[src/rtl/cpu_pkg.sv]
// Shared types and constants for the instruction fetch stage.
package cpu_pkg;

  typedef enum logic {
    RUN  = 1'b0,
    HALT = 1'b1
  } fetch_state_t;

  localparam int          PC_STEP         = 4;
  localparam logic [31:0] NOP_INSTR       = 32'h0000_0000;
  localparam int          DEFAULT_LAST_PC = 60;

endpackage : cpu_pkg

[src/rtl/fetch_pc_reg.sv]
// Program counter register with its next-pc selection: redirect, increment or hold.
module fetch_pc_reg
  import cpu_pkg::*;
#(
  parameter int PC_W    = 6,
  parameter int LAST_PC = DEFAULT_LAST_PC
) (
  input  logic            clk,
  input  logic            rst_n,
  input  logic            load,
  input  logic            redirect,
  input  logic [PC_W-1:0] target,
  output logic [PC_W-1:0] pc,
  output logic            at_last
);

  logic [PC_W-1:0] pc_next;
  logic [PC_W-1:0] target_aligned;

  // Masking rather than slicing keeps the redirect word-aligned for any PC_W.
  assign target_aligned = target & ~PC_W'(3);

  // Addresses past the last legal word also halt, so a wild redirect cannot run off the end.
  assign at_last = (pc >= PC_W'(LAST_PC));

  // NOTE: every path assigns pc_next up front, so this block cannot infer a latch.
  always_comb begin
    pc_next = pc;
    if (redirect) begin
      pc_next = target_aligned;
    end else if (load && !at_last) begin
      pc_next = pc + PC_W'(PC_STEP);
    end
  end

  // NOTE: state registers use non-blocking assignments so every flop samples pre-edge values.
  always_ff @(posedge clk) begin
    if (!rst_n) begin
      pc <= '0;
    end else begin
      pc <= pc_next;
    end
  end

endmodule : fetch_pc_reg

[src/rtl/fetch_unit.sv]
// Single-entry instruction fetch stage with run/halt control and a saturating fetch counter.
module fetch_unit
  import cpu_pkg::*;
#(
  parameter int PC_W    = 6,
  parameter int LAST_PC = DEFAULT_LAST_PC
) (
  input  logic            clk,
  input  logic            rst_n,
  output logic [PC_W-1:0] imem_addr,
  input  logic [31:0]     imem_instr,
  input  logic            stall,
  input  logic            branch_valid,
  input  logic [PC_W-1:0] branch_target,
  input  logic            if_ready,
  output logic            if_valid,
  output logic [31:0]     if_instr,
  output logic [PC_W-1:0] if_pc,
  output logic            halted,
  output logic [7:0]      fetch_count
);

  fetch_state_t    state;
  logic [PC_W-1:0] pc;
  logic            pc_at_last;
  logic            load;

  // A held instruction blocks a new fetch unless decode takes it this same cycle.
  assign load = (state == RUN) && !stall && !branch_valid && (!if_valid || if_ready);

  fetch_pc_reg #(
    .PC_W    (PC_W),
    .LAST_PC (LAST_PC)
  ) u_pc_reg (
    .clk      (clk),
    .rst_n    (rst_n),
    .load     (load),
    .redirect (branch_valid),
    .target   (branch_target),
    .pc       (pc),
    .at_last  (pc_at_last)
  );

  assign imem_addr = pc;
  assign halted    = (state == HALT);

  always_ff @(posedge clk) begin
    if (!rst_n) begin
      state       <= RUN;
      if_valid    <= 1'b0;
      if_instr    <= NOP_INSTR;
      if_pc       <= '0;
      fetch_count <= '0;
    end else if (branch_valid) begin
      // Redirect squashes the held instruction and revives a halted fetch.
      state    <= RUN;
      if_valid <= 1'b0;
    end else if (load) begin
      if_instr <= imem_instr;
      if_pc    <= pc;
      if_valid <= 1'b1;
      if (fetch_count != 8'hFF) begin
        fetch_count <= fetch_count + 8'd1;
      end
      if (pc_at_last) begin
        state <= HALT;
      end
    end else if (if_valid && if_ready) begin
      if_valid <= 1'b0;
    end
  end

endmodule : fetch_unit
[config.mk]
export PLATFORM = asap7
export DESIGN_NAME = fetch_unit
export DESIGN_NICKNAME = d
export VERILOG_FILES = /design/src/rtl/cpu_pkg.sv /design/src/rtl/fetch_pc_reg.sv /design/src/rtl/fetch_unit.sv
export SDC_FILE = /design/constraint.sdc
export NUM_CORES = 1
export LEC_CHECK = 0
export BUFFER_PORTS_ARGS = -buffer_cell BUFx2_ASAP7_75t_R
export CORE_MARGIN = 2
export CORE_UTILIZATION = 45
export CORNER = TC
export DETAILED_ROUTE_END_ITERATION = 12
export HOLD_SLACK_MARGIN = 2.0
export PLACE_DENSITY = 0.8
export SYNTH_ARGS = -nofsm -noshare
export SYNTH_HDL_FRONTEND = slang
export SYNTH_SLANG_ARGS = --single-unit
[constraint.sdc]
# times in ps, capacitances in fF
create_clock -name clk -period 315 [get_ports clk]
set_clock_uncertainty 10 [all_clocks]
set_input_delay 0 -clock clk [delete_from_list [all_inputs] [get_ports clk]]
set_output_delay 0 -clock clk [all_outputs]
set_load 5 [all_outputs]
==> results.yml, run 1 <==
drt:
  route.detailed.drc: 0
  m2_length_um: 299
  m3WireLength_um: 406
  highest_layer: "M5"
  postRouteAntennaNets: 0
  drt-initial-drc-count: 38
  vias: 3028
  dr_wl_m4_um: 119
  firstDrtPassIters: 3
  wl_um: 878
  wl_per_cell_um: 1.68
  via_per_inst: 5.78
clock_network:
  cts_tree: "built"
  clk_pin_slew_ps: 47
  clock_path_buffers: 2
  cts_root_buffer: "BUFx2"
  cts_buffers: 5
  cts_max_level: 2
  cts_setup_buffers: 0
  cts.sinks: 50
  clk_latency_ps: 59
power_and_ir_drop:
  p_int_uw: 322
  switching_share_pct: 27.8
  p_per_area_nw_per_um2: 9040
  leakage_uw: 0.0444
  peakVddDrop_mv: 2.99
  p_switching_uw: 124
  p_comb_share_pct: 24.7
  seqPwrFrac_pct: 46.8
  clockPowerShare_pct: 28.5
die:
  die_w_um: 12.4
  io_pins: 97
  coreArea_sq_um: 67.4
  start_util_pct: 47.3
  rows: 30
  die-area_sq_um: 154
  die_h_um: 12.4
yosys:
  netlist_area_sq_um: 31.9
  yosys_register_bits: 50
  synth.most_common_cell: "INVx1"
  async_flop_share_pct: 0
  synth-main-ff-cell: "DFFHQNx1"
  syn_inst: 254
  yosysSeqAreaShare_pct: 45.7
  synthTopCellsByCount: "INVx1, DFFHQNx1, NAND2x1, OA211x2, BUFx2"
  synth_area_per_cell_sq_um: 0.125
  synth_warnings: 1
  ys_types: 25
  netlist.area_leader.share_pct: 45.7
  synth_area_leader_cell: "DFFHQNx1"
  synth.area.top_cells: "DFFHQNx1, OA211x2, NAND2x1"
job:
  cap_violations: 0
critical_path:
  slowest_delay_ps: 76
  crit_path_max_fanout: 57
  path_class: "reg -> reg"
  endpoint_kind: "register"
  crit_required_ps: 352
  cp_slowest_cell: "DFFHQNx1"
  startpoint_type: "register"
  crit_chain: "INVx2, OR4x1, BUFx6f, NAND2x1, OA211x2, BUFx2"
  cp.arrival_ps: 335
layout:
  drive_gt1_share_pct: 58.8
  area_delta_synth_final_pct: 54.8
  nNetsFinal: 506
  num_antenna_cells: 0
  utilization_pct: 73.2
sta:
  max_freq_ghz: 3.35
  tns_ps: 0
  tightest_slew_ps: 93.8
  timing.final.crit_share_pct: 94.6
  rsz0062_at_grt: "no"
  period_needed_ps: 298
  relSlewSlack_pct: 70.7
  setup_viol: 0
  finalHoldViolations: 0
  slew_violations: 0
grt:
  grtUsageTotal_pct: 6.52
  grt_max_degree: 58
  grt_pass1_vias: 2864
  grt-ovfl-total: 0
  grt_pass1_wl_mm: 1.32
placed_design:
  portBuffers: 90
  place.gp.congestion: 0.507
  place_hpwl_um: 557
min_path:
  hold_path.class: "in -> reg"
run_status:
  outcome: "finished, final reports clean"
-- registers in the layout, summed over array words and instances, names as in the netlist --
register     count
if_pc            4
halted           1
if_instr        32
fetch_count      8
u_pc_reg.pc      4
if_valid         1
-- layout by cell type, fill, tap and decap left out --
cell        n
BUFx2     219
INVx1      54
DFFHQNx1   50
NAND2x1    41
OA211x2    41
OR4x1      10
OAI21x1     7
OR3x1       5
AND3x1      4
TIELOx1     4
OR5x1       3
AO21x1      3
BUFx3       3
NOR2x1      2
AND2x2      2
AOI21x1     2
OR2x2       2
AO221x1     2
INVx2       1
AND3x2      1
AND5x1      1
AND4x1      1
AOI211x1    1
AO32x1      1
BUFx4f      1
BUFx24      1
BUFx10      1
BUFx6f      1
-- final cells by class --
cell class	count	area (sq um)
Fill cell	331	18.0
Timing Repair Buffer	218	16.0
Sequential cell	50	14.6
Multi-Input combinational cell	129	13.3
Inverter	55	2.42
Tap cell	60	1.75
Clock buffer	8	1.12
Tie cell	4	0.175
-- final timing paths --
kind | startpoint | to | slack [ps] | cells after the start
min | imem_instr[15] | if_instr[15] | 5 | 5
max | halted | if_instr[23] | 17 | 6
min reg2reg | fetch_count[7] | fetch_count[7] | 47 | 1
max reg2reg | halted | if_instr[23] | 17 | 6
-- metrics by stage --
stage / instance area, sq um / hold slack (ps) / instances / total power (uW) / setup WS (ps)
detailed placement: 39.2 / 16.4 / 392 / 299 / 46.5
floorplan: 32.0 / -2.68 / 257 / 275 / 52.2
CTS: 47.8 / -42.6 / 503 / 443 / 25.2
global placement: 39.2 / 15.7 / 392 / 298 / 47.9
finish: 49.3 / 4.92 / 524 / 446 / 16.9
global route: 49.3 / 2.23 / 524 / 459 / 12.9
-- what timing repair did --
action	CTS	global route
endpoints found under the setup margin	0	0
hold buffers	103	21
endpoints found under the hold margin	47	19
resized for setup	0	0
-- worst max-delay path: cells and delay by family, from the launching register on --
family	cells	cell delay [ps]
AO/OA/AOI/OAI	1	30
buffers and inverters	3	89
AND/OR/NAND/NOR	2	69
flip-flops	1	76
-- power by group through the flow --
stage | Sequential (uW) | Combinational (uW) | Clock, uW
after global routing | 209 | 115 | 134
after detailed placement | 217 | 81.7 | 0
final | 209 | 110 | 127
after floorplan | 216 | 59.4 | 0
after global placement | 217 | 81.1 | 0
after CTS | 209 | 105 | 129
-- kinds of logic after synthesis --
kind of cell           Yosys count  synth area share, %
buffers and inverters           74                 12.5
and+or+nand+nor                 72                 20.7
AOI/OAI and AO/OA               57                 21.0
DFF                             50                 45.7
other                            1                0.137
-- layer usage --
layer / up-vias / global-route usage, %
M7: - / 0
M6: 0 / 0
M5: 0 / 1.98
M4: 54 / 3.45
M3: 196 / 13.7
M2: 1529 / 12.5
M1: 1249 / -
No activity file was read; power rests on OpenSTA's default activity.
==> run 2: changes to the inputs <==
--- a/config.mk
+++ b/config.mk
@@ -6,12 +6,14 @@
 export NUM_CORES = 1
 export LEC_CHECK = 0
 export BUFFER_PORTS_ARGS = -buffer_cell BUFx2_ASAP7_75t_R
+export CORE_ASPECT_RATIO = 0.8
 export CORE_MARGIN = 2
 export CORE_UTILIZATION = 45
 export CORNER = TC
 export DETAILED_ROUTE_END_ITERATION = 12
 export HOLD_SLACK_MARGIN = 2.0
-export PLACE_DENSITY = 0.8
+export PLACE_DENSITY = 0.82
+export RECOVER_POWER = 100
 export SYNTH_ARGS = -nofsm -noshare
 export SYNTH_HDL_FRONTEND = slang
 export SYNTH_SLANG_ARGS = --single-unit
==> constraint.sdc (replaced) <==
# times in ps, capacitances in fF
create_clock -name clk -period 270 [get_ports clk]
set_clock_uncertainty 10 [all_clocks]
set_input_delay 0 -clock clk [delete_from_list [all_inputs] [get_ports clk]]
set_output_delay 0 -clock clk [all_outputs]
set_load 5 [all_outputs]
==> run 2 against run 1 <==
Net effect: wire length up 7.5%; highest routed layer unchanged; sequential power up 16%; sequential share of layout area down 0.51 points; maximum frequency up 11%; final area up 1.7%.
==> results.yml, run 2 (synthesis gave the netlist of run 1 again) <==
clock_network:
  cts.sinks: 50
  clock_path_buffers: 2
  cts_root_buffer: "BUFx2"
  cts_tree: "built"
  clk_pin_slew_ps: 53
  cts_buffers: 5
  clk_latency_ps: 61
  cts_max_level: 2
die:
  die-area_sq_um: 155
  rows: 27
  coreArea_sq_um: 68.1
  die_w_um: 13.4
  io_pins: 97
  die_h_um: 11.5
  start_util_pct: 46.8
run_status:
  outcome: "finished, final reports clean"
sta:
  tns_ps: 0
  rsz0062_at_grt: "no"
  slew_violations: 0
  tightest_slew_ps: 74.2
  period_needed_ps: 268
  timing.final.crit_share_pct: 99.2
  setup_viol: 0
  finalHoldViolations: 0
  worst_slack_ps: 2.13
  relSlewSlack_pct: 76.8
  max_freq_ghz: 3.73
critical_path:
  startpoint_type: "register"
  endpoint_kind: "register"
  cp_top_family: "simple AND/OR/NAND/NOR gates"
  path_class: "reg -> reg"
  slowest_delay_ps: 70
  crit_chain: "NOR2x1, OR4x1, BUFx10, NAND2x1, OA211x2"
  cp.arrival_ps: 303
  crit_path_max_fanout: 40
  critical_path_buf_inv_count: 1
  cp_slowest_cell: "DFFHQNx1"
  crit_required_ps: 305
drt:
  wl_per_cell_um: 1.78
  drt-initial-drc-count: 43
  wl_um: 944
  route.detailed.drc: 0
  dr_wl_m4_um: 111
  m2_length_um: 341
  via_per_inst: 5.95
  postRouteAntennaNets: 0
  firstDrtPassIters: 4
  m3WireLength_um: 453
  vias: 3162
placed_design:
  portBuffers: 90
  place_hpwl_um: 567
  pre_cts_ws_ps: 12.7
  place.gp.congestion: 0.546
grt:
  grtUsageTotal_pct: 6.95
  grt-ovfl-total: 0
  grt_pass1_vias: 2901
  grt_pass1_wl_mm: 1.43
  grt_max_degree: 41
layout:
  num_antenna_cells: 0
  layout_commonest_cell: "BUFx2"
  biggestRegsByFlops: "if_instr x32, fetch_count x8"
  regMostFlops: "if_instr"
  nNetsFinal: 519
  largest_register_ffs: 32
  layout_common_cells: "BUFx2, INVx1, DFFHQNx1, NAND2x1, OA211x2"
  drive_gt1_share_pct: 60.0
  area_delta_synth_final_pct: 57.5
job:
  cap_violations: 0
min_path:
  hold_path.class: "in -> reg"
power_and_ir_drop:
  p_per_area_nw_per_um2: 10400
  peakVddDrop_mv: 3.92
  leakage_uw: 0.0449
run 2: final timing paths:
kind                       start        endpoint  slack (ps)  cells after the start
hold reg to reg   fetch_count[7]  fetch_count[7]          46                      1
setup / recovery        if_valid     if_instr[9]           2                      5
hold / removal             rst_n  u_pc_reg.pc[2]           7                      5
setup reg to reg        if_valid     if_instr[9]           2                      5
run 2: report_power, final:
part           internal, uW  total, uW  switching (uW)
sequential              233        243            9.97
combinational          65.2        131            65.6
clock                  73.6        147            73.3
run 2: routing by layer:
layer  track usage [%]  vias up  part of all wire (%)
M6                   0        0                     0
M2                14.1     1625                    36
M3                13.7      216                    48
M5                2.04        0                   4.0
M1                   -     1275                     -
M4                4.02       46                    12
M7                   0        -                     0
run 2: worst reg2reg max path, stage by stage (launching register included):
cell	delay, ps
DFFHQNx1	70
NOR2x1	23
OR4x1	46
BUFx10	34
NAND2x1	39
OA211x2	29
run 2: final cells by class:
cell class | count | area, sq um
Inverter | 55 | 2.42
Sequential cell | 50 | 14.6
Multi-Input combinational cell | 129 | 13.3
Clock buffer | 7 | 1.01
Fill cell | 312 | 17.9
Clock inverter | 1 | 0.102
Timing Repair Buffer | 231 | 17.1
Tap cell | 54 | 1.57
Tie cell | 4 | 0.175
run 2: through the flow:
| step | util (%) | instances | power (uW) | hold WS [ps] | area, sq um |
|---|---|---|---|---|---|
| 2_1_floorplan | - | 257 | 321 | -2.68 | 32.0 |
| 3_3_place_gp | 58.1 | 392 | 348 | 16.1 | 39.6 |
| 3_5_place_dp | 58.1 | 392 | 349 | 16.7 | 39.6 |
| 4_1_cts | 70.5 | 501 | 513 | -11.6 | 48.0 |
| 5_1_grt | 73.7 | 531 | 535 | 2.58 | 50.2 |
| 6_report | 73.7 | 531 | 521 | 7.22 | 50.2 |
run 2: what timing repair did:
action | 4_1_cts | 5_1_grt
hold endpoints to repair | 45 | 29
hold buffers | 101 | 29
setup endpoints to repair | 0 | 31
setup buffers | 0 | 1
gates resized for setup | 0 | 2
==> run 3: changes to the inputs <==
--- a/config.mk
+++ b/config.mk
@@ -8,11 +8,11 @@
 export BUFFER_PORTS_ARGS = -buffer_cell BUFx2_ASAP7_75t_R
 export CORE_ASPECT_RATIO = 0.8
 export CORE_MARGIN = 2
-export CORE_UTILIZATION = 45
+export CORE_UTILIZATION = 35
 export CORNER = TC
 export DETAILED_ROUTE_END_ITERATION = 12
 export HOLD_SLACK_MARGIN = 2.0
-export PLACE_DENSITY = 0.82
+export PLACE_DENSITY = 0.68
 export RECOVER_POWER = 100
 export SYNTH_ARGS = -nofsm -noshare
 export SYNTH_HDL_FRONTEND = slang
==> constraint.sdc (replaced) <==
# times in ps, capacitances in fF
create_clock -name clk -period 270 [get_ports clk]
set_clock_uncertainty 10 [all_clocks]
set_input_delay 27 -clock clk [delete_from_list [all_inputs] [get_ports clk]]
set_output_delay 27 -clock clk [all_outputs]
set_load 5 [all_outputs]
==> run 3 against run 2 <==
Net effect: total power is 9.3% lower; cell count is 8.7% lower; flip-flop and latch count stayed put; non-clock buffer count is 54 lower; register-to-register slack better by 6 ps; first-iteration DRC count is 26% higher; maximum frequency is 2.3% higher; via count is 9.6% lower; die area is 19% higher; global-route usage is 1.6 points lower; final area is 8.0% lower.
==> results.yml, run 3 (synthesis gave the netlist of run 1 again) <==
placed_design:
  place_hpwl_um: 583
  dpl_cell_area_sq_um: 39.7
  portBuffers: 90
  place.gp.congestion: 0.555
job:
  cap_violations: 0
run_status:
  outcome: "finished, final reports clean"
sta:
  setup_viol: 0
  tns_ps: 0
  relSlewSlack_pct: 72.9
  tightest_slew_ps: 86.6
  slew_violations: 0
  rsz0062_at_grt: "no"
  max_freq_ghz: 3.82
  period_needed_ps: 262
  timing.final.crit_share_pct: 97.0
  finalHoldViolations: 0
die:
  start_util_pct: 36.0
  coreArea_sq_um: 88.6
  die_h_um: 12.5
  rows: 31
  die-area_sq_um: 184
  die_w_um: 14.7
  io_pins: 97
critical_path:
  startpoint_type: "register"
  critical_path_buf_inv_count: 2
  rr_startpoint: "halted"
  slowest_delay_ps: 73
  path_class: "reg -> reg"
  cp_top_family: "flip-flops"
  cp-startpoint: "halted"
  crit_required_ps: 305
  crit_chain: "INVx2, OR4x1, BUFx12, NAND2x1, OA211x2"
  cp_slowest_cell: "DFFHQNx1"
  crit_path_max_fanout: 28
  cp.arrival_ps: 297
  endpoint_kind: "register"
power_and_ir_drop:
  p_per_area_nw_per_um2: 10200
  leakage_uw: 0.0407
  peakVddDrop_mv: 3.81
drt:
  m2_length_um: 350
  route.detailed.drc: 0
  dr_wl_m4_um: 92
  postRouteAntennaNets: 0
  drt-initial-drc-count: 54
  m3WireLength_um: 360
  firstDrtPassIters: 4
  wl_per_cell_um: 1.75
  wl_um: 848
  via_per_inst: 5.89
  vias: 2859
layout:
  layout_commonest_cell: "BUFx2"
  drive_gt1_share_pct: 54.8
  biggestRegsByFlops: "if_instr x32, fetch_count x8"
  area_delta_synth_final_pct: 44.8
  layout_common_cells: "BUFx2, INVx1, DFFHQNx1, NAND2x1, OA211x2"
  regMostFlops: "if_instr"
  design_area_sq_um: 46.2
  nNetsFinal: 465
  num_antenna_cells: 0
  largest_register_ffs: 32
clock_network:
  cts_buffers: 5
  cts.sinks: 50
  clk_pin_slew_ps: 45
  cts_max_level: 2
  clock_path_buffers: 2
  cts_root_buffer: "BUFx2"
  cts_tree: "built"
  clk_latency_ps: 57
grt:
  top_usage_layer: "M2"
  grt_max_degree: 56
  grt_use_m4_pct: 2.80
  grt_pass1_vias: 2742
  grt_use_m3_pct: 9.98
  grt_pass1_wl_mm: 1.30
  grt-ovfl-total: 0
  m2_usage_pct: 12.0
  grtUsageTotal_pct: 5.38
min_path:
  hold_path.class: "in -> reg"
  hp-start: "branch_valid"
## run 3: layer usage
metal  up-vias  part of all wire (%)
M7           -                     0
M3         194                    42
M6           0                     0
M2        1450                    41
M5           2                   5.1
M4          46                    11
M1        1167                     -
## run 3: worst min-delay path: stages
cell,delay (ps)
BUFx2,25
AO32x1,27
BUFx2,18
## run 3: area by class of cell
type                       instances  area [sq um]
fill                             469          42.4
sequential                        50          14.6
multi-input combinational        129          13.3
timing repair buffer             177          13.2
inverter                          55          2.42
tap                               62          1.81
clock buffer                       8         0.758
tie                                4         0.175
## run 3: path summary, 6_finish.rpt
path                                        to  slack [ps]  cells past startpoint
worst max-delay path              if_instr[11]           8                      5
worst min-delay path            u_pc_reg.pc[2]           9                      3
worst max register to register    if_instr[11]           8                      5
worst min register to register  fetch_count[7]          46                      1
## run 3: timing repair
item                       in CTS  in global routing
resized for setup               0                  3
hold endpoints to repair       40                  0
hold buffers                   75                  0
setup buffers                   0                  2
setup endpoints to repair       0                 27
## run 3: power breakdown
group	switching, uW	internal, uW
Clock	68.7	44.8
Sequential	9.60	233
Combinational	60.8	55.4
Total	139	333
## run 3: stage by stage
step	total power [uW]	hold slack [ps]	setup WS (ps)	cells	util (%)
after floorplan	321	24.3	7.19	257	-
after global placement	349	42.9	5.83	399	44.8
after detailed placement	349	43.5	6.81	399	44.8
after CTS	475	5.59	1.73	482	51.8
after global routing	488	6.56	0.776	485	52.1
final	472	8.87	8.19	485	52.1
